**config.mk**
```make
export PLATFORM = ihp-sg13g2
export DESIGN_NAME = alu_seq
export DESIGN_NICKNAME = d
export VERILOG_FILES = /design/src/rtl/alu_pkg.sv /design/src/rtl/alu_mul_shiftadd.sv /design/src/rtl/alu_seq.sv
export SDC_FILE = /design/constraint.sdc
export NUM_CORES = 1
export LEC_CHECK = 0
export BUFFER_PORTS_ARGS = -buffer_cell sg13g2_buf_1
export CAP_MARGIN = 40
export CORE_MARGIN = 20
export CORE_UTILIZATION = 45
export CTS_CLUSTER_DIAMETER = 150
export DETAILED_ROUTE_END_ITERATION = 7
export HOLD_SLACK_MARGIN = 0.15
export PLACE_DENSITY = 0.68
export SYNTH_ARGS = -nofsm -noshare
export SYNTH_HDL_FRONTEND = slang
export SYNTH_SLANG_ARGS = --single-unit
```
**constraint.sdc**
```tcl
create_clock -name clk -period 2.5 [get_ports clk]
set_clock_uncertainty 0.05 [all_clocks]
set_input_delay 0.125 -clock clk [delete_from_list [all_inputs] [get_ports clk]]
set_output_delay 0.125 -clock clk [all_outputs]
set_load 0.01 [all_outputs]
```
**src/rtl/alu_pkg.sv**
```systemverilog
// alu_pkg: shared definitions for the sequential ALU.
//   - 3-bit opcodes OP_ADD .. OP_MUL
//   - FSM state encoding (ST_IDLE, ST_MUL)
package alu_pkg;

  localparam logic [2:0] OP_ADD  = 3'b000;
  localparam logic [2:0] OP_SUB  = 3'b001;
  localparam logic [2:0] OP_AND  = 3'b010;
  localparam logic [2:0] OP_OR   = 3'b011;
  localparam logic [2:0] OP_PASS = 3'b100;
  localparam logic [2:0] OP_XOR  = 3'b101;
  localparam logic [2:0] OP_SHL  = 3'b110;
  localparam logic [2:0] OP_MUL  = 3'b111;

  typedef enum logic {
    ST_IDLE = 1'b0,
    ST_MUL  = 1'b1
  } state_t;

endpackage

```
**src/rtl/alu_mul_shiftadd.sv**
```systemverilog
// alu_mul_shiftadd: unsigned WIDTH x WIDTH shift-add multiplier.
// Ports:
//   clk, rst    : clock, synchronous active-high reset
//   load        : capture a/b, clear accumulator, arm counter with WIDTH
//   a, b        : multiplicand / multiplier
//   fin         : high while the final step is being taken this cycle
//   prod        : {acc, multiplier} as it will be after this cycle's step;
//                 on the fin cycle this is the complete 2*WIDTH-bit product
module alu_mul_shiftadd #(
  parameter int WIDTH = 8
) (
  input  logic               clk,
  input  logic               rst,
  input  logic               load,
  input  logic [WIDTH-1:0]   a,
  input  logic [WIDTH-1:0]   b,
  output logic               fin,
  output logic [2*WIDTH-1:0] prod
);

  localparam int CW = $clog2(WIDTH + 1);

  logic [WIDTH-1:0] r_mcand;
  logic [WIDTH-1:0] r_acc;
  logic [WIDTH-1:0] r_mplier;
  logic [CW-1:0]    r_cnt;
  logic [WIDTH:0]   w_sum;

  // One extra bit keeps the carry out of the add; it becomes the acc MSB
  // after the right shift.
  assign w_sum = {1'b0, r_acc} + (r_mplier[0] ? {1'b0, r_mcand} : '0);
  assign prod  = {w_sum, r_mplier[WIDTH-1:1]};
  assign fin   = (r_cnt == CW'(1));

  always_ff @(posedge clk) begin
    if (rst) begin
      r_mcand  <= '0;
      r_acc    <= '0;
      r_mplier <= '0;
      r_cnt    <= '0;
    end else if (load) begin
      r_mcand  <= a;
      r_acc    <= '0;
      r_mplier <= b;
      r_cnt    <= CW'(WIDTH);
    end else if (r_cnt != '0) begin
      r_acc    <= w_sum[WIDTH:1];
      r_mplier <= {w_sum[0], r_mplier[WIDTH-1:1]};
      r_cnt    <= r_cnt - CW'(1);
    end
  end

endmodule

```
**src/rtl/alu_seq.sv**
```systemverilog
// alu_seq: registered ALU, one operation per accepted start.
// Single-cycle ops produce done one clock after start; MUL runs WIDTH
// shift-add steps and produces done WIDTH+1 clocks after start.
// Ports:
//   clk, rst               : clock, synchronous active-high reset
//   start, A, B, ALUOp     : request + operands/opcode (sampled in IDLE)
//   busy                   : multiply in progress
//   done                   : one-cycle pulse, new result valid
//   resultado/resultado_hi : low/high result words (hi only nonzero for MUL)
//   zero, eq, carry, negative, overflow : status flags, held with result
module alu_seq
  import alu_pkg::*;
#(
  parameter int WIDTH = 8
) (
  input  logic             clk,
  input  logic             rst,
  input  logic             start,
  input  logic [WIDTH-1:0] A,
  input  logic [WIDTH-1:0] B,
  input  logic [2:0]       ALUOp,
  output logic             busy,
  output logic             done,
  output logic [WIDTH-1:0] resultado,
  output logic [WIDTH-1:0] resultado_hi,
  output logic             zero,
  output logic             eq,
  output logic             carry,
  output logic             negative,
  output logic             overflow
);

  localparam int SHW = $clog2(WIDTH);
  localparam int MSB = WIDTH - 1;

  state_t           r_state;
  logic             r_mul_eq;   // A==B of the operands captured for MUL
  logic [WIDTH:0]   w_sum;
  logic [WIDTH:0]   w_diff;
  logic [WIDTH-1:0] w_res;
  logic             w_carry;
  logic             w_ovf;
  logic             w_mul_load;
  logic             w_fin;
  logic [2*WIDTH-1:0] w_prod;

  assign w_mul_load = (r_state == ST_IDLE) && start && (ALUOp == OP_MUL);

  alu_mul_shiftadd #(.WIDTH(WIDTH)) u_mul (
    .clk  (clk),
    .rst  (rst),
    .load (w_mul_load),
    .a    (A),
    .b    (B),
    .fin  (w_fin),
    .prod (w_prod)
  );

  // Single-cycle datapath on the live bus; only used when start is taken.
  always_comb begin
    w_sum   = {1'b0, A} + {1'b0, B};
    w_diff  = {1'b0, A} - {1'b0, B};
    w_res   = '0;
    w_carry = 1'b0;
    w_ovf   = 1'b0;
    case (ALUOp)
      OP_ADD: begin
        w_res   = w_sum[WIDTH-1:0];
        w_carry = w_sum[WIDTH];
        w_ovf   = (A[MSB] == B[MSB]) && (w_sum[MSB] != A[MSB]);
      end
      OP_SUB: begin
        w_res   = w_diff[WIDTH-1:0];
        w_carry = w_diff[WIDTH];   // borrow out == A < B unsigned
        w_ovf   = (A[MSB] != B[MSB]) && (w_diff[MSB] != A[MSB]);
      end
      OP_AND:  w_res = A & B;
      OP_OR:   w_res = A | B;
      OP_PASS: w_res = A;
      OP_XOR:  w_res = A ^ B;
      OP_SHL:  w_res = A << B[SHW-1:0];
      default: w_res = '0;
    endcase
  end

  always_ff @(posedge clk) begin
    if (rst) begin
      r_state      <= ST_IDLE;
      r_mul_eq     <= 1'b0;
      busy         <= 1'b0;
      done         <= 1'b0;
      resultado    <= '0;
      resultado_hi <= '0;
      zero         <= 1'b1;
      eq           <= 1'b1;
      carry        <= 1'b0;
      negative     <= 1'b0;
      overflow     <= 1'b0;
    end else begin
      done <= 1'b0;
      case (r_state)
        ST_IDLE: begin
          if (start) begin
            if (ALUOp == OP_MUL) begin
              r_state  <= ST_MUL;
              busy     <= 1'b1;
              r_mul_eq <= (A == B);
            end else begin
              resultado    <= w_res;
              resultado_hi <= '0;
              zero         <= (w_res == '0);
              eq           <= (A == B);
              carry        <= w_carry;
              negative     <= w_res[MSB];
              overflow     <= w_ovf;
              done         <= 1'b1;
            end
          end
        end
        ST_MUL: begin
          // start is ignored here; outputs hold until the final step.
          if (w_fin) begin
            resultado    <= w_prod[WIDTH-1:0];
            resultado_hi <= w_prod[2*WIDTH-1:WIDTH];
            zero         <= (w_prod[WIDTH-1:0] == '0);
            eq           <= r_mul_eq;
            carry        <= (w_prod[2*WIDTH-1:WIDTH] != '0);
            negative     <= w_prod[MSB];
            overflow     <= 1'b0;
            done         <= 1'b1;
            busy         <= 1'b0;
            r_state      <= ST_IDLE;
          end
        end
        default: r_state <= ST_IDLE;
      endcase
    end
  end

endmodule
```
==> results.py, run 1 <==
metrics = {
    "critical_path": {
        "worst-path-buf-inv": 3,
        "cp-end-kind": "register",
        "worstPathRequired_ns": 2.56,
        "crit_type": "in -> reg",
        "arrival_ns": 2.04,
        "critPathLaunchType": "primary input",
        "worst-path-max-fanout": 8,
        "path_cells": "dlygate4sd3_1 > buf_1 > buf_1 > nand2b_1 > a221oi_1 > a21o_1 > mux2_1 > a221oi_1 > and4_1 > nand4_1 > o21ai_1",
        "critical-path-max-stage-delay_ns": 0.34,
        "slowest_stage": "dlygate4sd3_1",
        "critPathTopFamily": "compound AO/OA/AOI/OAI gates",
    },
    "sta": {
        "finalCritPeriodShare": 0.7909,
        "final_hold_viol_count": 0,
        "tns_ns": 0,
        "grt_setup_unrepaired": "no",
        "final_period_minus_worst_setup_slack_ns": 1.977,
        "tightest_slew_ns": 0.3629,
        "fmax_ghz": 0.5057,
        "setup_ws_ns": 0.5227,
        "setup_violations": 0,
        "drv_fanout": 0,
        "worst_hold_slack_ns": 0.1753,
        "slew_headroom": 0.8553,
        "report.final.slew_viol_count": 0,
    },
    "clock_network": {
        "clock-sinks": 52,
        "insertion_delay_ns": 0.23,
        "clockBufferDepth": 2,
        "hold_buffers": 4,
        "cts_tree": "done",
        "cts_resized": 0,
        "clk_pin_slew_worst_paths_ns": 0.05,
        "htree_levels": 3,
        "cts_made_buffers": 9,
        "cts-root-buf": "buf_4",
        "postCtsSetupBuffers": 0,
    },
    "finish": {
        "final_common_cell": "buf_1",
        "layout_common_cells": "103 x buf_1, 88 x nand2_1, 74 x nor2_1",
        "final_cell_area_um2": 9377,
        "drive_above_1_share": 0.01375,
        "area.growth.synth_to_final_pct": 9.214,
        "regArea_um2": 2547,
        "final-instance-count-excl-fill": 800,
        "antenna_cells": 0,
        "multi_input_area_um2": 5352,
        "fin_nets": 820,
        "final_util": 0.5145,
        "fill_cells": 1133,
    },
    "global_routing": {
        "grt_pass1_wl_um": 32830,
        "antenna_found_initial": 0,
        "grt_pass1_vias": 5134,
        "grt_overflow": 0,
        "grt_usage": 0.08908,
        "grt_start_max_net_pins": 9,
    },
    "outcome": {
        "status": "completed",
    },
    "routing": {
        "drc_errors": 0,
        "post_drt_wl_per_cell_um": 25.70,
        "drtAntennaViolNets": 0,
        "drt_pass1_iterations": 4,
        "avgViaCountPerCell": 6.544,
        "vias": 5235,
        "initialDrtViolationCount": 444,
        "wl_um": 20560,
    },
    "floorplan": {
        "die-area_um2": 31730,
        "initial_core_util": 0.4711,
        "rows": 35,
        "die_x_um": 178.1,
        "tap_cells": 0,
        "core_um2": 18230,
        "num_io_pins": 45,
        "die_h_um": 178.1,
    },
    "pwr": {
        "total_power_mw": 1.853,
        "combPwrFrac": 0.194,
        "swShare": 0.2289,
        "power_density_nw_per_um2": 197.6,
        "power.share.sequential": 0.635,
        "power_frac_clock": 0.171,
        "intPower_mw": 1.428,
        "leakage_nw": 574.7,
        "irDropWorstVdd_mv": 5.316,
        "switching_power_uw": 424.1,
    },
    "synthesis": {
        "synth_warnings": 1,
        "yosys-top-cells-area": "dfrbpq_1 30%, a21oi_1 7.6%, nand2_1 7.4%",
        "syn-instance-count": 694,
        "ys_types": 33,
        "synth_seq_area_share": 0.2967,
        "synth_top_area_frac": 0.2967,
        "yosysTopAreaCell": "dfrbpq_1",
        "avgSynthCellArea_um2": 12.37,
        "synth_seq_cells": 52,
        "synthFlopType": "dfrbpq_1",
        "netlist_area_um2": 8586,
    },
    "placement": {
        "io_buffer_count": 44,
        "placed_cell_area_um2": 9159,
        "place_hpwl_um": 16860,
        "place_ws_ns": 0.5969,
        "gp_congestion": 0.5050,
        "dpl.cell_count": 783,
    },
    "hold_path": {
        "hp-class": "in -> reg",
    },
    "flow_run": {
        "maxCapViolCount": 0,
    },
}
==> final timing paths <==
kind | startpoint | end | slack (ns) | depth (start not counted)
max | A[2] | zero | 0.52 | 11
min | B[5] | u_mul.r_mplier[5] | 0.18 | 3
max reg2reg | u_mul.r_mplier[0] | carry | 0.68 | 9
min reg2reg | carry | carry | 0.26 | 2
==> worst register-to-register path: stages (launching register included) <==
cell and delay (ns):
dfrbpq_1 0.21, buf_1 0.15, inv_1 0.14, nor2_1 0.11
nand4_1 0.17, and3_1 0.17, and4_1 0.11, nor4_1 0.33
nor4_1 0.15, o21ai_1 0.11
==> Yosys cell counts (9+ instances only) <==
cell type	instances
o21ai_1	55
nand2_1	88
inv_1	23
nand4_1	10
or2_1	16
a21o_1	15
a22oi_1	24
dfrbpq_1	52
nor2b_1	21
nand3b_1	9
nand3_1	27
nor3_1	18
mux2_1	12
buf_1	56
a221oi_1	16
and2_1	15
nand2b_1	31
nor4_1	10
a21oi_1	72
nor2_1	74
==> layout make-up <==
cell class | instances | share of cell area
clock buffers | 9 | 0.01393
multi-input cells | 552 | 0.5708
repair buffers | 108 | 0.08765
inverters | 23 | 0.01335
flip-flops and latches | 52 | 0.2717
tie cells | 52 | 0.04025
clock inverters | 4 | 0.002322
==> registers in the layout, summed over array words and instances (netlist names) <==
signal,flops
resultado_hi,8
u_mul.r_acc,8
u_mul.r_mcand,8
u_mul.r_mplier,8
resultado,7
u_mul.r_cnt,4
busy,1
carry,1
done,1
eq,1
negative,1
overflow,1
r_mul_eq,1
r_state,1
zero,1
==> power by group through the flow <==
stage,combinational [mW],clock [mW],sequential [mW]
6_report,0.360,0.317,1.18
5_1_grt,0.396,0.360,1.18
4_1_cts,0.353,0.331,1.18
3_5_place_dp,0.347,0,1.19
3_3_place_gp,0.340,0,1.19
2_1_floorplan,0.261,0,1.18
==> layer usage <==
metal | share of wire | track usage | wire, um | vias up
Metal2 | 0.50 | 0.2253 | 10290 | 2448
Metal1 | - | - | - | 2604
Metal4 | 0.047 | 0.001296 | 972 | 0
Metal3 | 0.45 | 0.1396 | 9299 | 183
Metal5 | 0 | 0 | 0 | -
==> cells by family after synthesis <==
kind of cell              count (synthesis)  share of synthesized area
buffers and inverters                    89                    0.07904
other                                     1                  0.0008454
DFF                                      52                     0.2967
and+or+nand+nor                         341                     0.3445
xor gates and xnor gates                 13                    0.02198
muxes                                    16                    0.04312
AOI/OAI and AO/OA                       182                     0.2138
No activity file was read; power rests on OpenSTA's default activity.
==> run 2, diff against run 1 <==
Settings changed: PLACE_DENSITY 0.68 to 0.71.
Clock period 2.5 ns to 1.7 ns, I/O delays scaled along.
==> results.py, run 2 (synthesis results as in run 1) <==
metrics = {
    "floorplan": {
        "die-area_um2": 31730,
        "die_x_um": 178.1,
        "die_h_um": 178.1,
        "tap_cells": 0,
        "rows": 35,
        "initial_core_util": 0.4711,
        "core_um2": 18230,
        "num_io_pins": 45,
    },
    "global_routing": {
        "grt_pass1_wl_um": 32860,
        "grt_pass1_vias": 5209,
        "grt_overflow": 0,
        "grt_usage": 0.08798,
        "antenna_found_initial": 0,
        "grt_start_max_net_pins": 9,
    },
    "critical_path": {
        "arrival_ns": 1.70,
        "r2r_cells": 11,
        "r2r_end": "carry",
        "critPathLaunchType": "register",
        "cp-end-kind": "register",
        "r2r_setup_slack_ns": 0.06,
        "r2r-start": "u_mul.r_mcand[1]",
        "crit_type": "reg -> reg",
        "worst-path-max-fanout": 5,
        "worstPathRequired_ns": 1.76,
    },
    "finish": {
        "drive_above_1_share": 0.03103,
        "antenna_cells": 0,
        "final_util": 0.5329,
        "area.growth.synth_to_final_pct": 13.12,
        "fill_cells": 1096,
        "layout_common_cells": "135 x buf_1, 87 x nand2_1, 74 x nor2_1",
        "final_common_cell": "buf_1",
        "final-instance-count-excl-fill": 838,
        "fin_nets": 858,
        "final_cell_area_um2": 9712,
    },
    "pwr": {
        "swShare": 0.2292,
        "combPwrFrac": 0.201,
        "power_density_nw_per_um2": 283.1,
        "leakage_nw": 562.7,
        "irDropWorstVdd_mv": 4.962,
        "intPower_mw": 2.118,
        "switching_power_uw": 630.2,
        "total_power_mw": 2.749,
        "power.share.sequential": 0.629,
        "power_frac_clock": 0.170,
    },
    "hold_path": {
        "hp-class": "in -> reg",
        "min_to": "u_mul.r_mcand[5]",
        "hold_depth": 4,
        "hold_path.startpoint": "A[5]",
    },
    "routing": {
        "drc_errors": 0,
        "wl_metal3_um": 9053,
        "avgViaCountPerCell": 6.377,
        "wl_um": 20090,
        "post_drt_wl_per_cell_um": 23.97,
        "wl_metal2_um": 9956,
        "drtAntennaViolNets": 0,
        "wl_metal4_um": 1077,
        "drt_pass1_iterations": 5,
        "initialDrtViolationCount": 422,
        "top_layer": "Metal5",
        "vias": 5344,
    },
    "sta": {
        "final_hold_viol_count": 0,
        "drv_fanout": 0,
        "setup_ws_ns": 0.06174,
        "final_period_minus_worst_setup_slack_ns": 1.638,
        "finalCritPeriodShare": 0.9637,
        "fmax_ghz": 0.6104,
        "slew_headroom": 0.9034,
        "tightest_slew_ns": 0.2422,
        "report.final.slew_viol_count": 0,
        "tns_ns": 0,
        "worst_hold_slack_ns": 0.1906,
        "setup_violations": 0,
    },
    "clock_network": {
        "clk_pin_slew_worst_paths_ns": 0.05,
        "insertion_delay_ns": 0.23,
        "clock-sinks": 52,
        "cts_tree": "done",
        "cts_made_buffers": 9,
        "htree_levels": 3,
        "clockBufferDepth": 2,
        "cts-root-buf": "buf_4",
    },
    "placement": {
        "gp_congestion": 0.5112,
        "dpl.cell_count": 817,
        "place_ws_ns": -0.01308,
        "io_buffer_count": 44,
        "placed_cell_area_um2": 9429,
        "place_hpwl_um": 16560,
    },
    "outcome": {
        "status": "completed",
    },
    "flow_run": {
        "maxCapViolCount": 0,
    },
}
-- run 2: changes by cell type in the layout (fill, tap and decap cells not counted) --
cell and change:
buf_1 +32, buf_2 +5, dfrbpq_1 -5, dfrbpq_2 +5
nor4_1 -2, nor4_2 +2, and3_1 -1, and3_2 +1
buf_8 +1, nand2_1 -1, nand2_2 +1
-- run 2: layer usage --
metal	track usage	vias to the layer above
Metal1	-	2680
Metal2	0.2216	2455
Metal3	0.1390	207
Metal4	0.0008639	2
Metal5	0	-
-- run 2: how the worst max path moves through the flow --
stage,startpoint,endpoint,slack (ns)
final,u_mul.r_mcand[1],carry,0.06
after global routing,u_mul.r_mcand[1],carry,-0.03
after CTS,u_mul.r_mcand[1],carry,0.03
after detailed placement,B[0],zero,-0.01
after global placement,B[0],zero,-0.008
after floorplan,A[1],zero,0.20
-- run 2: area by class of cell --
class	count	area (um2)	share of cell area
tie cells	52	377.4	0.03886
clock buffers	9	130.6	0.01345
clock inverters	4	21.77	0.002242
inverters	23	125.2	0.01289
repair buffers	146	1123	0.1156
flip-flops and latches	52	2556	0.2632
multi-input cells	552	5378	0.5537
-- run 2: power by group through the flow --
stage,clock [mW],combinational (mW),sequential (mW)
after detailed placement,0,0.532,1.75
after global placement,0,0.521,1.75
after CTS,0.483,0.540,1.73
after floorplan,0,0.384,1.74
final,0.467,0.553,1.73
after global routing,0.531,0.612,1.73
-- run 2: worst max-delay path: stages, from the launching register on --
cell and delay, ns:
dfrbpq_2 0.22, a22oi_1 0.14, buf_1 0.11, buf_1 0.06
buf_1 0.06, or3_1 0.12, a21o_1 0.13, xnor2_1 0.12
nand3b_1 0.12, or4_1 0.19, nor4_2 0.12, o21ai_1 0.09
-- run 2: repair_timing --
item	CTS	global route
hold buffers	4	0
gates resized for setup	0	10
setup buffers	0	4
endpoints found under the hold margin	6	0
setup endpoints to repair	0	4
==> run 3, diff against run 2 <==
Settings changed: CELL_PAD_IN_SITES_DETAIL_PLACEMENT set to 2, CELL_PAD_IN_SITES_GLOBAL_PLACEMENT set to 2, CORE_UTILIZATION 45 to 34, PLACE_DENSITY 0.71 to 0.83, RECOVER_POWER set to 25.
==> results.py, run 3 (synthesis results as in run 1) <==
metrics = {
    "floorplan": {
        "num_io_pins": 45,
        "core_um2": 24550,
        "rows": 41,
        "tap_cells": 0,
        "die_h_um": 198.9,
        "initial_core_util": 0.3497,
        "die_x_um": 198.9,
        "die-area_um2": 39570,
    },
    "clock_network": {
        "insertion_delay_ns": 0.18,
        "cts_made_buffers": 9,
        "clockBufferDepth": 2,
        "clk_pin_slew_worst_paths_ns": 0.03,
        "clock-sinks": 52,
        "cts-root-buf": "buf_8",
        "cts_tree": "done",
        "htree_levels": 3,
    },
    "global_routing": {
        "antenna_found_initial": 0,
        "grt_start_max_net_pins": 9,
        "grt_pass1_wl_um": 39860,
        "grt_usage": 0.08635,
        "grt_overflow": 0,
        "grt_pass1_vias": 5739,
    },
    "pwr": {
        "irDropWorstVdd_mv": 17.33,
        "total_power_mw": 3.053,
        "power_density_nw_per_um2": 305.0,
        "leakage_nw": 915.9,
    },
    "sta": {
        "drv_fanout": 0,
        "finalCritPeriodShare": 0.9726,
        "setup_violations": 0,
        "final_hold_viol_count": 0,
        "final_period_minus_worst_setup_slack_ns": 1.653,
        "worst_hold_slack_ns": 0.1853,
        "tightest_slew_ns": 0.3179,
        "fmax_ghz": 0.6048,
        "setup_ws_ns": 0.04660,
        "slew_headroom": 0.8732,
        "report.final.slew_viol_count": 0,
        "grt_setup_unrepaired": "yes",
    },
    "routing": {
        "drc_errors": 0,
        "avgViaCountPerCell": 6.428,
        "drt_pass1_iterations": 4,
        "vias": 5502,
        "initialDrtViolationCount": 362,
        "drtAntennaViolNets": 0,
        "post_drt_wl_per_cell_um": 29.56,
        "wl_um": 25310,
    },
    "critical_path": {
        "r2r_setup_slack_ns": 0.10,
        "worstPathRequired_ns": 1.69,
        "r2r_cells": 10,
        "crit_type": "in -> reg",
        "arrival_ns": 1.65,
        "r2r_end": "resultado_hi[5]",
        "crit_top_cell": "o21ai_1",
        "cp-end-kind": "register",
        "r2r-start": "u_mul.r_acc[0]",
        "critical-path-max-stage-delay_ns": 0.38,
        "worst-path-max-fanout": 6,
        "path_cells": "dlygate4sd3_1 > buf_1 > mux4_1 > mux2_1 > a22oi_1 > o21ai_1 > nor3_2 > nand2b_1 > a21o_1 > o21ai_1",
        "slowest_stage": "dlygate4sd3_1",
        "critPathLaunchType": "primary input",
    },
    "finish": {
        "fin_nets": 876,
        "final-instance-count-excl-fill": 856,
        "final_common_cell": "buf_1",
        "layout_common_cells": "137 x buf_1, 87 x nand2_1, 72 x nor2_1, 72 x a21oi_1, 55 x o21ai_1",
        "antenna_cells": 0,
        "drive_above_1_share": 0.05257,
        "area.growth.synth_to_final_pct": 16.59,
    },
    "hold_path": {
        "hold_depth": 4,
        "hp-class": "in -> reg",
        "min_to": "u_mul.r_mcand[3]",
        "hold_path.startpoint": "A[3]",
    },
    "placement": {
        "gp_congestion": 0.4964,
        "place_ws_ns": -0.07693,
        "dpl.cell_count": 836,
        "io_buffer_count": 44,
        "place_hpwl_um": 20680,
    },
    "flow_run": {
        "maxCapViolCount": 0,
    },
    "outcome": {
        "status": "completed",
    },
}
## run 3: cell types whose count changed in the layout (fill, tap and decap cells not counted), moves of 2 or more
cell    change
buf_4       -7
nor2_1      -2
buf_1       +2
nor2_2      +2
buf_2      +13
buf_8      +11
## run 3: cell type report
cell class	instances	area (um2)
tie	52	377.4
timing repair buffer	164	1315
multi-input combinational	552	5403
clock buffer	9	212.3
clock inverter	4	21.77
inverter	23	125.2
sequential	52	2555
fill	1794	14540
## run 3: how the worst max path moves through the flow
stage	startpoint	to	slack (ns)	cells after the start
finish	A[7]	zero	0.05	10
global route	u_mul.r_acc[0]	carry	-0.03	9
CTS	u_mul.r_mcand[1]	carry	0.003	10
detailed placement	u_mul.r_acc[1]	carry	-0.08	9
global placement	u_mul.r_acc[1]	carry	-0.07	9
floorplan	A[1]	zero	0.20	10
## run 3: timing repair
action                                  4_1_cts  5_1_grt
resized for setup                             5        7
endpoints found under the hold margin         3        0
hold buffers                                  3        0
endpoints found under the setup margin        3        9
setup buffers                                 1        4
pin swaps                                     3        8
## run 3: power by group
group	total, mW	internal, mW	switching [mW]
Combinational	0.598	0.226	0.372
Sequential	1.74	1.71	0.0295
Clock	0.715	0.397	0.317
Total	3.05	2.33	0.719
## run 3: worst max-delay path, delay by kind of cell
kind                   cells  cell delay, ns
muxes                      2            0.35
buffers and inverters      2            0.53
AOI/OAI and AO/OA          4            0.48
and+or+nand+nor            2            0.19
## run 3: metrics by stage
stage | utilization | TNS (ns) | area, um2
3_5_place_dp | 0.3926 | -0.2109 | 9638
6_report | 0.4078 | 0 | 10010
3_3_place_gp | 0.3926 | -0.07414 | 9638
4_1_cts | 0.4059 | 0 | 9965
2_1_floorplan | - | 0 | 8956
5_1_grt | 0.4078 | -0.06865 | 10010
## run 3: routing by layer
layer	global-route usage	routed length, um	up-vias
Metal3	0.1198	9891	134
Metal4	0.002263	998	0
Metal2	0.2374	14420	2649
Metal1	-	-	2719
Metal5	0	0	-
